--- src/rtl/dram_lsu.sv ---
// ---------------------------------------------------------------------------
// dram_lsu
//
// Load/store sequencer and bus master for the processor's single-port data
// RAM. It takes one read or write request at a time from the datapath over
// a valid/ready handshake and drives the RAM's data, address and write-enable
// inputs. Read data comes back over a valid/ready response channel.
//
// The RAM registers its read address at every clock edge. Its read output
// ram_q shows the word at that registered address combinationally.
// A read therefore takes two edges after acceptance:
//   - E1: the RAM latches the address.
//   - E2: ram_q is captured into rsp_data.
//
// Optional feature (macro DRAM_LSU_RANGE_CHK_EN):
//   Requests with req_addr >= DEPTH are out of range.
//   - An out-of-range write still steps through WR, but ram_we stays low.
//   - An out-of-range read keeps the normal read timing and returns
//     rsp_data = 0 with rsp_err = 1.
//   - Without the macro, rsp_err is always 0 and addresses are not checked.
//
// Parameters:
//   DATA_W  data word width
//   ADDR_W  RAM address width
//   DEPTH   number of valid RAM words (DEPTH <= 2**ADDR_W)
//
// Ports:
//   clk        rising-edge clock
//   rst_n      asynchronous active-low reset
//   req_valid  request present
//   req_ready  block can accept a request (decoded from state)
//   req_we     1 = write, 0 = read
//   req_addr   request address
//   req_wdata  write data
//   rsp_valid  read response present
//   rsp_ready  consumer accepts the response
//   rsp_data   read data
//   rsp_err    response error flag (out-of-range read)
//   ram_data   RAM data input
//   ram_addr   RAM address input
//   ram_we     RAM write enable
//   ram_q      RAM read output
// ---------------------------------------------------------------------------
module dram_lsu #(
  parameter int DATA_W = 8,
  parameter int ADDR_W = 1,
  parameter int DEPTH  = 2
) (
  input  logic              clk,
  input  logic              rst_n,
  input  logic              req_valid,
  output logic              req_ready,
  input  logic              req_we,
  input  logic [ADDR_W-1:0] req_addr,
  input  logic [DATA_W-1:0] req_wdata,
  output logic              rsp_valid,
  input  logic              rsp_ready,
  output logic [DATA_W-1:0] rsp_data,
  output logic              rsp_err,
  output logic [DATA_W-1:0] ram_data,
  output logic [ADDR_W-1:0] ram_addr,
  output logic              ram_we,
  input  logic [DATA_W-1:0] ram_q
);

  // Reject impossible geometries at elaboration time.
  if (DEPTH < 1 || DEPTH > (1 << ADDR_W)) begin : g_depth_check
    $error("dram_lsu: DEPTH must be in 1 .. 2**ADDR_W");
  end

  typedef enum logic [2:0] {
    IDLE,
    WR,
    RD_ADDR,
    RD_CAP,
    RESP
  } state_t;

  state_t state;
  state_t state_nxt;

  logic accept;
  logic req_oor;
  logic cap_err;
  logic [DATA_W-1:0] cap_data;

  assign accept = req_valid & req_ready;

`ifdef DRAM_LSU_RANGE_CHK_EN
  // Compare one bit wider than the address, because DEPTH may equal
  // 2**ADDR_W.
  localparam logic [ADDR_W:0] DEPTH_LIM = (ADDR_W+1)'(DEPTH);

  logic oor_q;

  assign req_oor = ({1'b0, req_addr} >= DEPTH_LIM);

  // Remember whether the accepted read was out of range.
  // RD_CAP uses this flag to substitute a zero word and raise the error bit.
  always_ff @(posedge clk or negedge rst_n) begin
    if (!rst_n) begin
      oor_q <= 1'b0;
    end else if (accept) begin
      oor_q <= req_oor;
    end
  end

  assign cap_err  = oor_q;
  assign cap_data = oor_q ? '0 : ram_q;
`else
  assign req_oor  = 1'b0;
  assign cap_err  = 1'b0;
  assign cap_data = ram_q;
`endif

  // State register.
  always_ff @(posedge clk or negedge rst_n) begin
    if (!rst_n) begin
      state <= IDLE;
    end else begin
      state <= state_nxt;
    end
  end

  // Next-state logic and the decoded req_ready.
  // rsp_valid is high for the whole of RESP, so only rsp_ready matters there.
  always_comb begin
    state_nxt = state;
    req_ready = 1'b0;
    unique case (state)
      IDLE: begin
        req_ready = 1'b1;
        if (req_valid) begin
          state_nxt = req_we ? WR : RD_ADDR;
        end
      end
      WR: begin
        state_nxt = IDLE;
      end
      RD_ADDR: begin
        state_nxt = RD_CAP;
      end
      RD_CAP: begin
        state_nxt = RESP;
      end
      RESP: begin
        if (rsp_ready) begin
          state_nxt = IDLE;
        end
      end
      default: begin
        state_nxt = IDLE;
      end
    endcase
  end

  // RAM master side.
  // ram_addr and ram_data change only at an accept edge and hold otherwise.
  // ram_we is a one-cycle pulse that coincides with the WR state.
  // Out-of-range requests leave both registers untouched.
  always_ff @(posedge clk or negedge rst_n) begin
    if (!rst_n) begin
      ram_we   <= 1'b0;
      ram_addr <= '0;
      ram_data <= '0;
    end else begin
      ram_we <= 1'b0;
      if (accept && !req_oor) begin
        ram_addr <= req_addr;
        if (req_we) begin
          ram_data <= req_wdata;
          ram_we   <= 1'b1;
        end
      end
    end
  end

  // Response channel.
  // Data is captured at the RD_CAP edge and then held through RESP.
  // rsp_data keeps its value after the handshake; only rsp_valid drops.
  always_ff @(posedge clk or negedge rst_n) begin
    if (!rst_n) begin
      rsp_valid <= 1'b0;
      rsp_data  <= '0;
      rsp_err   <= 1'b0;
    end else begin
      if (state == RD_CAP) begin
        rsp_valid <= 1'b1;
        rsp_data  <= cap_data;
        rsp_err   <= cap_err;
      end else if (state == RESP && rsp_ready) begin
        rsp_valid <= 1'b0;
      end
    end
  end

endmodule
--- config.mk ---
export PLATFORM = asap7
export DESIGN_NAME = dram_lsu
export DESIGN_NICKNAME = d
export VERILOG_FILES = /design/src/rtl/dram_lsu.sv
export SDC_FILE = /design/constraint.sdc
export NUM_CORES = 1
export LEC_CHECK = 0
export BUFFER_PORTS_ARGS = -buffer_cell BUFx3_ASAP7_75t_R
export CAP_MARGIN = 20
export CELL_PAD_IN_SITES_DETAIL_PLACEMENT = 0
export CELL_PAD_IN_SITES_GLOBAL_PLACEMENT = 1
export CORE_UTILIZATION = 38
export CORNER = BC
export DETAILED_ROUTE_END_ITERATION = 12
export HOLD_SLACK_MARGIN = 2.0
export PLACE_DENSITY = 0.88
export SLEW_MARGIN = 30
export SYNTH_ARGS = -nofsm -noshare
export SYNTH_HDL_FRONTEND = slang
export SYNTH_SLANG_ARGS = --single-unit
--- constraint.sdc ---
# times in ps, capacitances in fF
create_clock -name clk -period 180 [get_ports clk]
set_input_delay 9 -clock clk [delete_from_list [all_inputs] [get_ports clk]]
set_output_delay 9 -clock clk [all_outputs]
set_load 1 [all_outputs]
==> results of run 1 <==
-- layout by cell type (no fill, tap or decap) --
| master | n |
|---|---|
| OA22x2 | 1 |
| AOI21x1 | 1 |
| OA21x2 | 8 |
| AND2x2 | 2 |
| TIELOx1 | 1 |
| AND5x2 | 1 |
| INVx3 | 1 |
| BUFx3 | 44 |
| AND4x1 | 1 |
| BUFx2 | 30 |
| AO21x2 | 1 |
| INVx1 | 22 |
| AND3x1 | 3 |
| TIEHIx1 | 22 |
| DFFASRHQNx1 | 22 |
| NOR2x1 | 11 |
| AO21x1 | 11 |
| OR4x1 | 8 |
-- worst min-delay path by stage --
stage | endpoint | slack, ps | cells past startpoint | startpoint
finish | rsp_valid | 5 | 4 | rsp_ready
floorplan | ram_addr | -8 | 0 | rst_n
detailed placement | ram_data[5] | 13 | 1 | rst_n
CTS | rsp_valid | 5 | 4 | rsp_ready
global placement | ram_data[5] | 13 | 1 | rst_n
global route | rsp_data[5] | 4 | 3 | ram_q[5]
-- layout make-up --
cell class                      count  area (µm²)
Fill cell                         191       14.11
Sequential cell                    22       8.340
Timing Repair Buffer               71       5.817
Multi-Input combinational cell     48       4.753
Tap cell                           44       1.283
Tie cell                           23       1.006
Inverter                           22      0.9623
Clock buffer                        3      0.2187
Clock inverter                      1     0.07290
-- worst max-delay path: cells and delay by family (launching register included) --
family / cells / cell delay [ps]
AND/OR/NAND/NOR: 1 / 21
buffers and inverters: 2 / 37
flip-flops: 1 / 48
-- cells in the mapped netlist --
master	number	area, µm²
BUFx6f	2	0.2916
AND3x1	3	0.2624
INVx1	22	0.9623
OR4x1	8	0.8165
TIELOx1	1	0.04374
OA22x2	1	0.1458
AND4x1	1	0.1021
BUFx2	3	0.2187
TIEHIx1	1	0.04374
AND5x2	1	0.2916
NOR2x1	11	0.9623
AO21x1	11	0.9623
AOI21x1	1	0.1166
AO21x2	1	0.1021
AND2x2	2	0.1750
DFFASRHQNx1	22	8.340
OA21x2	8	0.8165
-- report_power, final --
part           internal (mW)  switching [mW]  leakage [nW]
combinational          0.279           0.206          7.59
clock                 0.0259          0.0563         0.179
sequential             0.311          0.0493          2.57
-- what timing repair did --
action | 4_1_cts | 5_1_grt
hold buffers | 27 | 0
hold endpoints to repair | 35 | 0
resized for setup | 0 | 0
-- registers in the layout (all words and copies together) (netlist names) --
| name | flops |
|---|---|
| ram_we | 1 |
| rsp_valid | 1 |
| ram_addr | 1 |
| state | 3 |
| ram_data | 8 |
| rsp_data | 8 |
-- per-stage QoR --
step	total power, mW	area, µm²	cells
after floorplan	0.6634	15.57	120
after global placement	0.8254	20.19	203
after detailed placement	0.8328	20.19	203
after CTS	0.9337	22.45	234
after global routing	0.9607	22.45	234
final	0.9275	22.45	234
-- metal layers --
| layer | vias to the layer above | share of wire |
|---|---|---|
| M1 | 473 | - |
| M2 | 614 | 0.37 |
| M3 | 67 | 0.46 |
| M4 | 19 | 0.11 |
| M5 | 0 | 0.051 |
| M6 | 0 | 0 |
| M7 | - | 0 |
-- cell families after synthesis --
logic type,count (synthesis)
compound gates,22
buf+inv,27
simple gates,26
flops,22
other cells,2
==> flow_summary.ini, run 1 <==
[timing]
finClkSkew_ps = 3.164
rsz0062_at_grt = no
hold_violations = 0
slew_violations = 0
tightest_slew_ps = 70.29
period_needed_ps = 151.0
final-setup-viol-count = 0
fin_tns_setup_ps = 0
fmax_ghz = 6.624
slew_headroom = 0.7803
period_share = 0.8387
setup_slack_ps = 29.03
holdWs_ps = 5.453

[synth]
synth_compound_area_frac = 0.1463
ys_ff_latch = 22
synthSimpleGateAreaFrac = 0.1781
synth_comb_area_leader = simple AND/OR/NAND/NOR gates
synthAdderAreaFrac = 0
synth-xor-area-share = 0
synthCells = 99
synth_area_per_cell_um2 = 0.1480
yosysSeqAreaShare = 0.5692
syn-cell-area_um2 = 14.65
synth_warnings = 1
synthDistinctLibCells = 17

[critical_path]
r2r_end = rsp_data[6]
cp.arrival_ps = 142
startpoint_type = flip-flop
worstSetupPathType = flip-flop to output pin
ff2ff_setup_slack_ps = 35
critPathMaxStageDelay_ps = 48
slowest_stage = DFFASRHQNx1
cp_max_fo = 14
reg2reg_depth = 4
reg2reg_from = state[0]
critPathRequiredTime_ps = 171
crit_start = state[0]
cp_common_cell = BUFx3
crit_path_end_kind = output pin
crit_chain = BUFx3 -> AND3x1 -> BUFx3
crit_end = req_ready

[global_route]
grt_pass1_vias = 1142
grt_pass1_wl_um = 482
gr-total-overflow = 0
use_m2 = 0.1088
top_usage_layer = M3
grt.total_usage = 0.05537
grt_start_max_net_pins = 23
use_m3 = 0.1111
m4_usage = 0.02887

[routing]
m2Wirelength_um = 110
drc = 0
viasPerCell = 5.013
first_pass_iters = 2
dr_total_vias = 1173
routed_wl_um = 296
wl_m3_um = 137
drtIter0Drc = 15
wl_m4_um = 33
wire_per_inst_um = 1.265
drt.antenna.violating_nets = 0

[clock_network]
cts.clk_slew.worst_paths_ps = 28
cts_tree = built
numCtsBuffers = 3
clock_latency_ps = 35
post-cts-setup-buffers = 0
clockBufferDepth = 2
cts_root_buffer = BUFx2
cts-htree-levels = 1
cts.sinks = 22

[cells_and_area]
syn_to_final_growth_pct = 53.23
drive_above_1_share = 0.4632
utilization = 0.6140
final_nets = 213
diodes = 0

[die]
row_count = 22
die_w_um = 8.209
die-area_um2 = 67.39
core_area_um2 = 36.57
dieHeight_um = 8.209
start_util = 0.4007
io_pins = 43

[pwr]
max-vdd-ir-drop_mv = 8.949
powerDensity_nw_per_um2 = 41310
leakage_nw = 10.33

[run_status]
status = finished, final reports clean

[worst_hold_path]
min_path_type = input port to flip-flop

[run]
maxCapViolCount = 0

[place]
gp_congestion = 0.4865
hpwlAfterDp_um = 224.8
dp_slack_ps = 41.05
portBuffers = 41
No activity file was read; power rests on OpenSTA's default activity.
==> run 2, diff against run 1 <==
==> constraint.sdc (replaced) <==
# times in ps, capacitances in fF
create_clock -name clk -period 150 [get_ports clk]
set_input_delay 7.5 -clock clk [delete_from_list [all_inputs] [get_ports clk]]
set_output_delay 7.5 -clock clk [all_outputs]
set_load 1 [all_outputs]
==> flow_summary.ini, run 2 (synthesized netlist as in run 1, its figures left out) <==
[global_route]
grt_pass1_wl_um = 532
gr-total-overflow = 0
grt_start_max_net_pins = 23
grt.total_usage = 0.06152
grt_pass1_vias = 1241

[critical_path]
startpoint_type = flip-flop
reg2reg_depth = 4
crit_path_end_kind = output pin
ff2ff_setup_slack_ps = 8
cp_top_family = flip-flops
critPathMaxStageDelay_ps = 50
cp.arrival_ps = 139
cp_max_fo = 14
critPathRequiredTime_ps = 143
crit_chain = BUFx6f -> AND3x1 -> BUFx3
slowest_stage = DFFASRHQNx1
crit_cells = 3
r2r_end = rsp_data[1]
path_buf_inv = 2
worstSetupPathType = flip-flop to output pin
crit_end = req_ready
crit_start = state[0]
reg2reg_from = state[0]

[clock_network]
cts.clk_slew.worst_paths_ps = 26
cts_root_buffer = BUFx2
cts_tree = built
clock_latency_ps = 34
cts_resized = 0
numCtsBuffers = 3
cts-htree-levels = 1
clockBufferDepth = 2
cts.sinks = 22

[timing]
slew_violations = 0
fmax_ghz = 6.844
finClkSkew_ps = 2.656
period_share = 0.9741
tightest_slew_ps = 70.36
hold_violations = 0
period_needed_ps = 146.1
final-setup-viol-count = 0
slew_headroom = 0.7801
rsz0062_at_grt = no
fin_tns_setup_ps = 0

[worst_hold_path]
min_path_type = input port to flip-flop

[die]
core_area_um2 = 36.57
die_w_um = 8.209
row_count = 22
io_pins = 43
die-area_um2 = 67.39
start_util = 0.4007
dieHeight_um = 8.209

[cells_and_area]
ff_latch_area_um2 = 8.340
final_cell_mix = 43 x BUFx3, 30 x BUFx2, 22 x INVx1, 22 x DFFASRHQNx1, 22 x TIEHIx1
final_common_cell = BUFx3
final_cell_area_um2 = 22.58
syn_to_final_growth_pct = 54.13
drive_above_1_share = 0.4632
diodes = 0
utilization = 0.6176
final_nets = 214
fillers = 194
largest_registers = ram_data (8), rsp_data (8), state (3)
multiInputGateArea_um2 = 4.753

[routing]
drt.antenna.violating_nets = 0
viasPerCell = 4.987
wire_per_inst_um = 1.321
first_pass_iters = 2
routed_wl_um = 309
dr_total_vias = 1167
drc = 0
drtIter0Drc = 34

[pwr]
p_int_uw = 750.6
p_total_mw = 1.122
pwr-share-seq = 0.389
combinationalPowerShare = 0.531
powerDensity_nw_per_um2 = 49700
leakage_nw = 10.54
max-vdd-ir-drop_mv = 11.54
sw_frac_of_total = 0.3313
power_frac_clock = 0.080
power.switching_uw = 371.9

[place]
gp_congestion = 0.4887
hpwlAfterDp_um = 220.7
dpl-instance-area_um2 = 20.31
portBuffers = 41

[run_status]
status = finished, final reports clean

[run]
maxCapViolCount = 0
## run 2: cell types whose count changed in the layout (fill, tap and decap cells not counted), sizes merged
cell | before | now
INV | 23 | 22
BUF | 74 | 75
## run 2: worst min-delay path by stage
| stage | from | to | slack [ps] | cells after the start |
|---|---|---|---|---|
| after floorplan | rst_n | ram_addr | -9 | 0 |
| after global placement | rst_n | ram_data[5] | 12 | 1 |
| after detailed placement | rst_n | ram_data[5] | 12 | 1 |
| after CTS | rst_n | ram_data[7] | 2 | 3 |
| after global routing | ram_q[1] | rsp_data[1] | 4 | 3 |
| final | rsp_ready | rsp_valid | 4 | 4 |
## run 2: final cells by class
class | instances | share of cell area
Timing Repair Buffer | 72 | 0.2666
Tie cell | 23 | 0.04454
Tap cell | 44 | 0.05681
Multi-Input combinational cell | 48 | 0.2105
Clock buffer | 3 | 0.009684
Sequential cell | 22 | 0.3693
Inverter | 22 | 0.04261
## run 2: power groups by stage
stage / combinational (mW) / sequential [mW] / clock [mW]
final: 0.596 / 0.437 / 0.0899
after global routing: 0.625 / 0.443 / 0.0962
after CTS: 0.593 / 0.438 / 0.0911
after detailed placement: 0.566 / 0.445 / 0
after global placement: 0.561 / 0.444 / 0
after floorplan: 0.355 / 0.441 / 0
## run 2: stage by stage
step,worst slack (ps),std cells,hold WS (ps)
finish,3.887,234,4.449
global route,0.3250,234,4.263
CTS,3.036,232,2.174
detailed placement,11.79,203,11.92
global placement,14.31,203,11.94
floorplan,5.860,120,-9.404
## run 2: what timing repair did
item / CTS / global route
hold buffers: 26 / 1
endpoints found under the setup margin: 0 / 1
endpoints found under the hold margin: 35 / 4
setup buffers: 0 / 1
## run 2: layer usage
layer  global-route usage  vias up  wire [µm]
M1                      -      474          -
M2                 0.1198      598        108
M3                 0.1268       77        145
M4                0.03010       18         39
M5                0.02577        0         15
M6                      0        0          0
M7                      0        -          0
## run 2: worst min-delay path: cells and delay by family
family | cells | cell delay [ps]
compound gates | 2 | 24
buf+inv | 2 | 22
==> run 3, diff against run 2 <==
==> config.mk (replaced) <==
export PLATFORM = asap7
export DESIGN_NAME = dram_lsu
export DESIGN_NICKNAME = d
export VERILOG_FILES = /design/src/rtl/dram_lsu.sv
export SDC_FILE = /design/constraint.sdc
export NUM_CORES = 1
export LEC_CHECK = 0
export CAP_MARGIN = 20
export CELL_PAD_IN_SITES_DETAIL_PLACEMENT = 0
export CELL_PAD_IN_SITES_GLOBAL_PLACEMENT = 1
export CORE_UTILIZATION = 47
export CORNER = BC
export DETAILED_ROUTE_END_ITERATION = 12
export DONT_BUFFER_PORTS = 1
export HOLD_SLACK_MARGIN = 2.0
export PLACE_DENSITY = 0.87
export SLEW_MARGIN = 30
export SYNTH_ARGS = -nofsm -noshare
export SYNTH_HDL_FRONTEND = slang
export SYNTH_SLANG_ARGS = --single-unit
==> flow_summary.ini, run 3 (synthesized netlist as in run 1, its figures left out) <==
[timing]
final-setup-viol-count = 0
finClkSkew_ps = 3.080
fmax_ghz = 7.009
hold_violations = 0
period_needed_ps = 142.7
slew_violations = 0
holdWs_ps = 4.147
setup_slack_ps = 7.318
slew_headroom = 0.7912
rsz0062_at_grt = no
period_share = 0.9512
fin_tns_setup_ps = 0
tightest_slew_ps = 66.82

[pwr]
p_int_uw = 637.4
sw_frac_of_total = 0.3583
combinationalPowerShare = 0.454
power_frac_clock = 0.103
max-vdd-ir-drop_mv = 23.12
power.switching_uw = 355.9
powerDensity_nw_per_um2 = 48320
pwr-share-seq = 0.443
p_total_uw = 993.3
leakage_nw = 8.907

[clock_network]
cts_resized = 0
cts.clk_slew.worst_paths_ps = 29
cts_tree = built
clockBufferDepth = 2
numCtsBuffers = 3
cts_root_buffer = BUFx2
cts-htree-levels = 1
cts.sinks = 22
clock_latency_ps = 35

[critical_path]
startpoint_type = flip-flop
crit_path_end_kind = flip-flop
critPathRequiredTime_ps = 174
crit_chain = BUFx6f -> NOR2x1 -> AND2x2 -> OA21x2
critPathMaxStageDelay_ps = 52
worstSetupPathType = flip-flop to flip-flop
slowest_stage = DFFASRHQNx1
cp_max_fo = 14
crit_start = state[0]
cp.arrival_ps = 166
reg2reg_from = state[0]

[run_status]
status = finished, final reports clean

[place]
portBuffers = 0
hpwlAfterDp_um = 202.5
dp_slack_ps = 6.520
dp_cells = 158
gp_congestion = 0.5012
dpl-instance-area_um2 = 16.61

[die]
dieHeight_um = 7.583
row_count = 20
die-area_um2 = 57.50
core_area_um2 = 29.74
die_w_um = 7.583
start_util = 0.4927
io_pins = 43

[global_route]
grt_pass1_vias = 1170
grt_start_max_net_pins = 23
gr-total-overflow = 0
grt_pass1_wl_um = 507
grt.total_usage = 0.06884

[routing]
drtIter0Drc = 24
drc = 0
viasPerCell = 5.398
wl_m4_um = 30
wl_m3_um = 146
m2Wirelength_um = 104
dr_total_vias = 1139
drt.antenna.violating_nets = 0
first_pass_iters = 2
routed_wl_um = 307
wire_per_inst_um = 1.455

[cells_and_area]
diodes = 0
final_common_cell = BUFx2
final_cell_mix = 50 x BUFx2, 22 x INVx1, 22 x DFFASRHQNx1, 22 x TIEHIx1
fin_cells = 211
largest_registers = ram_data (8), rsp_data (8), state (3)
utilization = 0.6912
final_nets = 194
syn_to_final_growth_pct = 40.30
final_cell_area_um2 = 20.56
drive_above_1_share = 0.4035

[worst_hold_path]
min_path_type = input port to flip-flop
min-delay-start = rsp_ready

[run]
maxCapViolCount = 0
[run 3: cell count changes in the layout (fill, tap and decap cells not counted), sizes merged]
cell	delta
INV	+1
BUF	-20
[run 3: critical path: cells and delay by family, from the launching register on]
kind | cells | cell delay [ps]
DFF | 1 | 52
AOI/OAI and AO/OA | 1 | 19
and+or+nand+nor | 2 | 36
buffers and inverters | 1 | 21
[run 3: worst paths after layout]
kind / end / slack, ps / cells after the start
setup / recovery: rsp_data[7] / 7 / 4
hold / removal: rsp_valid / 4 / 4
setup reg to reg: rsp_data[7] / 7 / 4
hold reg to reg: state[0] / 53 / 1
max in group asynchronous: ram_addr / 122 / 4
min in group asynchronous: rsp_data[0] / 12 / 4
[run 3: per-layer routing]
layer | global-route usage | vias to the layer above | part of all wire
M1 | - | 435 | -
M2 | 0.1357 | 601 | 0.34
M3 | 0.1379 | 78 | 0.48
M4 | 0.02637 | 25 | 0.098
M5 | 0.03930 | 0 | 0.081
M6 | 0 | 0 | 0
M7 | 0 | - | 0
[run 3: power groups by stage]
stage	clock network, mW	logic [mW]	registers (mW)
after global placement	0	0.389	0.446
after floorplan	0	0.355	0.441
after CTS	0.105	0.444	0.440
after detailed placement	0	0.397	0.446
after global routing	0.106	0.474	0.446
final	0.102	0.451	0.440
[run 3: cell type report]
cell class | count | area, µm²
Clock buffer | 3 | 0.2187
Clock inverter | 1 | 0.07290
Fill cell | 151 | 9.185
Inverter | 22 | 0.9623
Multi-Input combinational cell | 48 | 4.753
Sequential cell | 22 | 8.340
Tap cell | 40 | 1.166
Tie cell | 23 | 1.006
Timing Repair Buffer | 52 | 4.039
[run 3: timing repair]
item | 4_1_cts | 5_1_grt
endpoints found under the hold margin | 44 | 0
hold buffers | 47 | 0
setup buffers | 0 | 2
setup endpoints to repair | 0 | 1
